File: src/rtl/lsu_pkg.sv
// Shared types for the load/store unit: funct3 codes, FSM states and the request legality check.
package lsu_pkg;

    typedef enum logic [2:0] {
        F3_B  = 3'b000,
        F3_H  = 3'b001,
        F3_W  = 3'b010,
        F3_BU = 3'b100,
        F3_HU = 3'b101
    } funct3_e;

    typedef enum logic [1:0] {
        IDLE,
        RD_WAIT,
        WRITE,
        ERR
    } state_e;

    // Unsigned widths exist only for loads; halfwords need even and words need 4-byte alignment.
    function automatic logic req_legal(input logic we, input logic [2:0] f3, input logic [1:0] off);
        logic ok;
        ok = 1'b0;
        case (f3)
            F3_B:    ok = 1'b1;
            F3_H:    ok = ~off[0];
            F3_W:    ok = (off == 2'b00);
            F3_BU:   ok = ~we;
            F3_HU:   ok = ~we & ~off[0];
            default: ok = 1'b0;
        endcase
        return ok;
    endfunction

endpackage

File: src/rtl/lsu_mem_port_if.sv
// Request/response handshake plus memory port b signals of the load/store unit.
interface lsu_mem_port_if #(
    parameter int DATA_W = 32,
    parameter int ADDR_W = 14
);
    logic              req_valid;
    logic              req_ready;
    logic              req_we;
    logic [2:0]        req_funct3;
    logic [31:0]       req_addr;
    logic [DATA_W-1:0] req_wdata;
    logic              resp_valid;
    logic [DATA_W-1:0] resp_rdata;
    logic              resp_err;
    logic [ADDR_W-1:0] mem_addr;
    logic [DATA_W-1:0] mem_wdata;
    logic              mem_we;
    logic [DATA_W-1:0] mem_rdata;

    modport slave (
        input  req_valid, req_we, req_funct3, req_addr, req_wdata, mem_rdata,
        output req_ready, resp_valid, resp_rdata, resp_err, mem_addr, mem_wdata, mem_we
    );

    modport master (
        output req_valid, req_we, req_funct3, req_addr, req_wdata, mem_rdata,
        input  req_ready, resp_valid, resp_rdata, resp_err, mem_addr, mem_wdata, mem_we
    );
endinterface

File: src/rtl/lsu_byte_lane.sv
// Combinational byte-lane logic: load extract with sign/zero extension, and store byte/half merge.
module lsu_byte_lane
    import lsu_pkg::*;
#(
    parameter int DATA_W = 32
) (
    input  logic [2:0]        funct3,
    input  logic [1:0]        off,
    input  logic [DATA_W-1:0] rdata,
    input  logic [DATA_W-1:0] wdata,
    output logic [DATA_W-1:0] load_data,
    output logic [DATA_W-1:0] merged
);
    logic [4:0]        sh;
    logic [DATA_W-1:0] lane;
    logic [DATA_W-1:0] mask;
    logic [DATA_W-1:0] ins;

    always_comb begin
        sh        = {off, 3'b000};
        lane      = rdata >> sh;
        load_data = rdata;
        mask      = '1;
        ins       = wdata;
        case (funct3)
            F3_B:    load_data = {{(DATA_W-8){lane[7]}}, lane[7:0]};
            F3_BU:   load_data = {{(DATA_W-8){1'b0}}, lane[7:0]};
            F3_H:    load_data = {{(DATA_W-16){lane[15]}}, lane[15:0]};
            F3_HU:   load_data = {{(DATA_W-16){1'b0}}, lane[15:0]};
            default: load_data = rdata;
        endcase
        // Store side: only the addressed lane of the old word is replaced.
        case (funct3)
            F3_B: begin
                mask = DATA_W'(8'hFF) << sh;
                ins  = DATA_W'(wdata[7:0]) << sh;
            end
            F3_H: begin
                mask = DATA_W'(16'hFFFF) << sh;
                ins  = DATA_W'(wdata[15:0]) << sh;
            end
            default: begin
                mask = '1;
                ins  = wdata;
            end
        endcase
        merged = (rdata & ~mask) | (ins & mask);
    end
endmodule

File: src/rtl/lsu_mem_port.sv
// RV32 load/store unit on memory port b: load RD_LAT+1, SW/error 1, SB/SH RD_LAT+2 edges to resp_valid.
// Backpressure: req_ready only in IDLE, so one request is in flight at a time.
module lsu_mem_port
    import lsu_pkg::*;
#(
    parameter int DATA_W = 32,
    parameter int ADDR_W = 14,
    parameter int RD_LAT = 2
) (
    input logic            clk,
    input logic            rst,
    lsu_mem_port_if.slave  bus
);
    localparam int               CNT_W = $clog2(RD_LAT + 1);
    localparam logic [CNT_W-1:0] LAST  = CNT_W'(RD_LAT);

    state_e            state;
    logic [CNT_W-1:0]  cnt;
    logic              we_q;
    logic [2:0]        f3_q;
    logic [1:0]        off_q;
    logic [DATA_W-1:0] wdata_q;
    logic [ADDR_W-1:0] mem_addr_q;
    logic [DATA_W-1:0] mem_wdata_q;
    logic              resp_valid_q;
    logic              resp_err_q;
    logic [DATA_W-1:0] resp_rdata_q;
    logic [DATA_W-1:0] load_data;
    logic [DATA_W-1:0] merged;
    logic              unused_addr_hi;

    lsu_byte_lane #(.DATA_W(DATA_W)) u_lane (
        .funct3    (f3_q),
        .off       (off_q),
        .rdata     (bus.mem_rdata),
        .wdata     (wdata_q),
        .load_data (load_data),
        .merged    (merged)
    );

    always_ff @(posedge clk or posedge rst) begin
        if (rst) begin
            state        <= IDLE;
            cnt          <= '0;
            we_q         <= 1'b0;
            f3_q         <= 3'b000;
            off_q        <= 2'b00;
            wdata_q      <= '0;
            mem_addr_q   <= '0;
            mem_wdata_q  <= '0;
            resp_valid_q <= 1'b0;
            resp_err_q   <= 1'b0;
            resp_rdata_q <= '0;
        end else begin
            resp_valid_q <= 1'b0;
            resp_err_q   <= 1'b0;
            case (state)
                IDLE: begin
                    if (bus.req_valid) begin
                        we_q       <= bus.req_we;
                        f3_q       <= bus.req_funct3;
                        off_q      <= bus.req_addr[1:0];
                        wdata_q    <= bus.req_wdata;
                        mem_addr_q <= bus.req_addr[ADDR_W+1:2];
                        cnt        <= '0;
                        if (!req_legal(bus.req_we, bus.req_funct3, bus.req_addr[1:0])) begin
                            state <= ERR;
                        end else if (bus.req_we && bus.req_funct3 == F3_W) begin
                            mem_wdata_q <= bus.req_wdata;
                            state       <= WRITE;
                        end else begin
                            state <= RD_WAIT;
                        end
                    end
                end
                RD_WAIT: begin
                    cnt <= cnt + 1'b1;
                    if (cnt == LAST) begin
                        if (we_q) begin
                            mem_wdata_q <= merged;
                            state       <= WRITE;
                        end else begin
                            resp_rdata_q <= load_data;
                            resp_valid_q <= 1'b1;
                            state        <= IDLE;
                        end
                    end
                end
                WRITE: begin
                    resp_rdata_q <= '0;
                    resp_valid_q <= 1'b1;
                    state        <= IDLE;
                end
                ERR: begin
                    resp_rdata_q <= '0;
                    resp_valid_q <= 1'b1;
                    resp_err_q   <= 1'b1;
                    state        <= IDLE;
                end
                default: state <= IDLE;
            endcase
        end
    end

    // Decoded from state so a reset drops the write enable without waiting for an edge.
    assign bus.mem_we     = (state == WRITE);
    assign bus.req_ready  = (state == IDLE);
    assign bus.mem_addr   = mem_addr_q;
    assign bus.mem_wdata  = mem_wdata_q;
    assign bus.resp_valid = resp_valid_q;
    assign bus.resp_err   = resp_err_q;
    assign bus.resp_rdata = resp_rdata_q;
    assign unused_addr_hi = ^bus.req_addr[31:ADDR_W+2];
endmodule
File: src/flat_wrapper.sv
// flat-port wrapper written by rule: the top's interface ports become plain ports
module lsu_mem_port_flat import lsu_pkg::*;
#(
    parameter int DATA_W = 32,
    parameter int ADDR_W = 14,
    parameter int RD_LAT = 2
)
  (clk, rst, bus_req_valid, bus_req_we, bus_req_funct3, bus_req_addr, bus_req_wdata, bus_mem_rdata, bus_req_ready, bus_resp_valid, bus_resp_rdata, bus_resp_err, bus_mem_addr, bus_mem_wdata, bus_mem_we);
  lsu_mem_port_if #(.DATA_W(DATA_W), .ADDR_W(ADDR_W)) bus_i ();
  input logic clk;
  input logic rst;
  input wire logic [$bits(bus_i.req_valid)-1:0] bus_req_valid;
  input wire logic [$bits(bus_i.req_we)-1:0] bus_req_we;
  input wire logic [$bits(bus_i.req_funct3)-1:0] bus_req_funct3;
  input wire logic [$bits(bus_i.req_addr)-1:0] bus_req_addr;
  input wire logic [$bits(bus_i.req_wdata)-1:0] bus_req_wdata;
  input wire logic [$bits(bus_i.mem_rdata)-1:0] bus_mem_rdata;
  output wire logic [$bits(bus_i.req_ready)-1:0] bus_req_ready;
  output wire logic [$bits(bus_i.resp_valid)-1:0] bus_resp_valid;
  output wire logic [$bits(bus_i.resp_rdata)-1:0] bus_resp_rdata;
  output wire logic [$bits(bus_i.resp_err)-1:0] bus_resp_err;
  output wire logic [$bits(bus_i.mem_addr)-1:0] bus_mem_addr;
  output wire logic [$bits(bus_i.mem_wdata)-1:0] bus_mem_wdata;
  output wire logic [$bits(bus_i.mem_we)-1:0] bus_mem_we;
  assign bus_i.req_valid = bus_req_valid;
  assign bus_i.req_we = bus_req_we;
  assign bus_i.req_funct3 = bus_req_funct3;
  assign bus_i.req_addr = bus_req_addr;
  assign bus_i.req_wdata = bus_req_wdata;
  assign bus_i.mem_rdata = bus_mem_rdata;
  assign bus_req_ready = bus_i.req_ready;
  assign bus_resp_valid = bus_i.resp_valid;
  assign bus_resp_rdata = bus_i.resp_rdata;
  assign bus_resp_err = bus_i.resp_err;
  assign bus_mem_addr = bus_i.mem_addr;
  assign bus_mem_wdata = bus_i.mem_wdata;
  assign bus_mem_we = bus_i.mem_we;
  lsu_mem_port #(.DATA_W(DATA_W), .ADDR_W(ADDR_W), .RD_LAT(RD_LAT)) u_core (.clk(clk), .rst(rst), .bus(bus_i));
endmodule
File: config.mk
export PLATFORM = ihp-sg13g2
export DESIGN_NAME = lsu_mem_port_flat
export DESIGN_NICKNAME = d
export VERILOG_FILES = /design/src/rtl/lsu_pkg.sv /design/src/rtl/lsu_mem_port_if.sv /design/src/rtl/lsu_byte_lane.sv /design/src/rtl/lsu_mem_port.sv /design/src/flat_wrapper.sv
export SDC_FILE = /design/constraint.sdc
export NUM_CORES = 1
export LEC_CHECK = 0
export BUFFER_PORTS_ARGS = -buffer_cell sg13g2_buf_2
export CELL_PAD_IN_SITES_DETAIL_PLACEMENT = 1
export CELL_PAD_IN_SITES_GLOBAL_PLACEMENT = 1
export CORE_UTILIZATION = 24
export CTS_CLUSTER_DIAMETER = 100
export DETAILED_ROUTE_END_ITERATION = 10
export MAX_ROUTING_LAYER = Metal4
export PLACE_DENSITY_LB_ADDON = 0.1
export SYNTH_ARGS = -nofsm -noshare
export SYNTH_HDL_FRONTEND = slang
export SYNTH_SLANG_ARGS = --single-unit
File: constraint.sdc
create_clock -name clk -period 3.2 [get_ports clk]
set_input_delay 0.16 -clock clk [delete_from_list [all_inputs] [get_ports clk]]
set_output_delay 0.16 -clock clk [all_outputs]
set_load 0.01 [all_outputs]
==> flow_metrics.tcl <==
set metrics [dict create \
    outcome "finished with violations" \
    failed_checks "max-fanout violations" \
    timing_worst_slew_pin_value_ns 0.496 \
    worstSkewPairLatency_ns 0.37 \
    tritoncts_num_sinks 122 \
    gp_congestion 0.668 \
    taps 0 \
    max_frequency_ghz 0.543 \
    core-area_mm2 0.0483 \
    finalNetCount 1043 \
    first_global_vias 6762 \
    tritoncts "done" \
    highest_ir_drop_seen_on_vdd_mv 4.20 \
    cts_repair_resize_count 0 \
    cpMaxStageDelayCell "sg13g2_nor2b_2" \
    placement.setup.worst_slack_ns 1.36 \
    finalCoreUtilization_pct 32.1 \
    cts_post_setup_buffers_inserted 0 \
    sequential_standard_cell_area_mm2 0.00598 \
    initial_utilization_pct 24.2 \
    worstPathCellList "buf_1 > nor2b_2 > and3_1 > nor2_2 > buf_1 > buf_1 > buf_1 > nor3_1 > a221oi_1" \
    worst_ep_arrival_time_ns 2.08 \
    timing.critical_path.from "u_core.state[0]" \
    r2r.worst_path.cells 9 \
    syn-cell-area_mm2 0.0117 \
    setup_viol 0 \
    antenna_left 0 \
    routed_wirelength_um 36700 \
    multi_input_combinational_cell_area_mm2 0.00498 \
    yosys_register_bits 122 \
    synth_compound_gate_area_share_pct 19.5 \
    crit_required_ns 3.44 \
    synthesis.yosys.warnings 1 \
    max-cap-violations 0 \
    tritoncts_buffer_count 49 \
    nFillCells 3402 \
    detailedRoute.firstPassIterationCount 4 \
    path_depth 9 \
    routed-via-count 6012 \
    path_buf_inv 4 \
    fraction_of_the_cycle_the_final_worst_path_needs_pct 57.6 \
    total_grt_overflow 0 \
    grt_first_pass_wirelength_um 53500 \
    rr_startpoint "u_core.state[0]" \
    worst_setup_path_endpoint "u_core.bus.mem_wdata[25]" \
    post_route_cells_drive_above_1_share_pct 23.8 \
    hpwlAfterDp_um 29500 \
    cpPeakStageDelay_ns 0.30 \
    synth-simple-area-share_pct 12.3 \
    clk_pin_slew_ns 0.02 \
    placement.cell_area_mm2 0.0131 \
    reg2reg_slack_ns 1.36 \
    antenna-diode-count 0 \
    slew_headroom_pct 80.2 \
    die_width_um 256 \
    setup-tns-final_ns 0 \
    stdcell_count 944 \
    synthMuxAreaShare_pct 10.7 \
    end_kind "flop" \
    synthCells 652 \
    finalWorstSetupSlack_ns 1.36 \
    area_delta_synth_final_pct 32.7 \
    cp_max_fo 8 \
    synth_comb_area_leader "compound AO/OA/AOI/OAI gates" \
    grt.total_usage_pct 10.3 \
    wl_per_cell_um 38.9 \
    grt_start_max_net_pins 17 \
    grt_setup_unrepaired "false" \
    finish.instance_area_mm2 0.0155 \
    die-height_um 256 \
    synthesis.nets 755 \
    post_synthesis_sequential_area_ratio_pct 51.2 \
    p_leak_nw 2090 \
    place.detailed.instances 838 \
    avgViaCountPerCell 6.37 \
    synth.distinct_cells 29 \
    cts_max_path_buffers 3 \
    htreeDepth 5 \
    ctsHoldBuffers 51 \
    cts_root_buffer_type "sg13g2_buf_8" \
    first_iter_violations 323 \
    timing.critical_path.max_delay_family "simple AND/OR/NAND/NOR gates" \
    timing.final.crit_period_ns 1.84 \
    power-per-cell-area_mw_per_mm2 502 \
    grt_antenna_before_repair 0 \
    report.final.hold_viol_count 0 \
    worst_setup_path_start_kind "flop" \
    area_of_the_die_mm2 0.0654 \
    path_common_cell "sg13g2_buf_1" \
    timing.setup.critical_path_class "reg2reg" \
    fanout_violations 1 \
    synth.avg_cell_area_um2 17.9 \
    timing.hold.worst.class "in2reg" \
    num_rows 58 \
    final.setup_skew_ns 0.00844 \
    boundaryPins 185 \
    route.detailed.drc 0 \
    placement.io_buffers 168 \
    crit-reg2reg-capture "u_core.bus.mem_wdata[25]" \
    parity_gate_share_of_the_synthesized_area_counting_xor_and_xnor_cells_pct 0.124 \
    timing_max_transition_violations_final 0 \
]
-- layer usage --
metal,GRT usage [%],share of wire (%),wire [um],up-vias
Metal1,-,-,-,3022
Metal2,17.6,50,18400,2888
Metal3,12.3,47,17100,102
Metal4,0.292,3.2,1170,0
Metal5,-,0,0,-
-- flip-flops by register name, summed over array words and instances, names as in the netlist --
signal                 count
u_core.bus.mem_addr       14
u_core.bus.mem_wdata      32
u_core.bus.resp_err        1
u_core.bus.resp_rdata     32
u_core.bus.resp_valid      1
u_core.cnt                 2
u_core.f3_q                3
u_core.off_q               2
u_core.state               2
u_core.wdata_q            32
u_core.we_q                1
-- synthesized netlist by cell type --
library cell | n | area, um2
sg13g2_nand2_1 | 74 | 537
sg13g2_a21o_1 | 25 | 318
sg13g2_buf_4 | 9 | 131
sg13g2_nor4_2 | 2 | 43.5
sg13g2_a22oi_1 | 31 | 336
sg13g2_nor2_1 | 11 | 79.8
sg13g2_mux2_1 | 69 | 1250
sg13g2_buf_1 | 22 | 160
sg13g2_a21oi_1 | 49 | 445
sg13g2_and3_1 | 1 | 12.7
sg13g2_nor2_2 | 3 | 32.7
sg13g2_nand3b_1 | 8 | 102
sg13g2_o21ai_1 | 80 | 726
sg13g2_buf_8 | 4 | 94.3
sg13g2_xor2_1 | 1 | 14.5
sg13g2_or3_1 | 1 | 12.7
sg13g2_nor3_1 | 15 | 136
sg13g2_dfrbpq_1 | 122 | 5980
sg13g2_nor2b_1 | 13 | 118
sg13g2_a221oi_1 | 31 | 450
sg13g2_and2_1 | 13 | 118
sg13g2_nand2b_1 | 11 | 99.8
sg13g2_or4_1 | 1 | 14.5
sg13g2_inv_1 | 21 | 114
sg13g2_buf_16 | 1 | 45.4
sg13g2_buf_2 | 20 | 181
sg13g2_nand3_1 | 3 | 27.2
sg13g2_nor2b_2 | 2 | 25.4
sg13g2_or2_1 | 9 | 81.6
-- placed cells by master (no fill, tap or decap), types with 8 or more instances in the layout --
| master | synthesis | layout |
|---|---|---|
| sg13g2_a21o_1 | 25 | 25 |
| sg13g2_a21oi_1 | 49 | 49 |
| sg13g2_a221oi_1 | 31 | 31 |
| sg13g2_a22oi_1 | 31 | 31 |
| sg13g2_and2_1 | 13 | 13 |
| sg13g2_buf_1 | 22 | 73 |
| sg13g2_buf_16 | 1 | 16 |
| sg13g2_buf_2 | 20 | 169 |
| sg13g2_buf_8 | 4 | 33 |
| sg13g2_dfrbpq_1 | 122 | 122 |
| sg13g2_dlygate4sd3_1 | 0 | 51 |
| sg13g2_inv_1 | 21 | 27 |
| sg13g2_mux2_1 | 69 | 69 |
| sg13g2_nand2_1 | 74 | 74 |
| sg13g2_nand2b_1 | 11 | 11 |
| sg13g2_nand3b_1 | 8 | 8 |
| sg13g2_nor2_1 | 11 | 11 |
| sg13g2_nor2b_1 | 13 | 13 |
| sg13g2_nor3_1 | 15 | 15 |
| sg13g2_o21ai_1 | 80 | 80 |
| sg13g2_or2_1 | 9 | 9 |
-- report_power, final --
group | switching [W] | total, W | internal, W
logic | 0.00130 | 0.00234 | 0.00104
registers | 0.000335 | 0.00336 | 0.00303
clock network | 0.000602 | 0.00209 | 0.00149
total | 0.00223 | 0.00779 | 0.00555
-- through the flow --
stage	hold slack [ns]	power, W
finish	0.0219	0.00779
global route	0.0105	0.00823
CTS	0.00797	0.00787
detailed placement	0.279	0.00571
global placement	0.277	0.00567
floorplan	0.256	0.00479
-- area by class of cell --
| type | count | share of cell area, % |
|---|---|---|
| inverters | 21 | 0.737 |
| clock inverters | 6 | 0.211 |
| flip-flops and latches | 122 | 38.5 |
| multi-input cells | 453 | 32.1 |
| clock buffers | 49 | 9.70 |
| repair buffers | 293 | 18.7 |
-- worst min-delay path by stage --
stage	from	to	slack (ns)	depth (start not counted)
6_report	bus_req_we	u_core.we_q	0.02	2
5_1_grt	bus_req_we	u_core.we_q	0.01	2
4_1_cts	bus_req_we	u_core.we_q	0.008	2
3_5_place_dp	u_core.bus.mem_wdata[8]	u_core.bus.mem_wdata[8]	0.28	2
3_3_place_gp	u_core.bus.mem_wdata[0]	u_core.bus.mem_wdata[0]	0.28	2
2_1_floorplan	bus_req_funct3[1]	u_core.f3_q[1]	0.26	2
-- worst register-to-register path: stages, from the launching register on --
cell and delay [ns]:
sg13g2_dfrbpq_1 0.19, sg13g2_buf_1 0.16, sg13g2_nor2b_2 0.30, sg13g2_and3_1 0.21, sg13g2_nor2_2 0.11, sg13g2_buf_1 0.19
sg13g2_buf_1 0.19, sg13g2_buf_1 0.17, sg13g2_nor3_1 0.12, sg13g2_a221oi_1 0.06
-- cells by family (layout without fill, tap and decap cells) --
logic type | after synthesis | after routing
AND/OR/NAND/NOR | 167 | 167
flip-flops | 122 | 122
AO/OA/AOI/OAI | 216 | 216
XOR/XNOR | 1 | 1
multiplexers | 69 | 69
buffers and inverters | 77 | 369
Note: power is estimated with default switching activity, not from simulation.
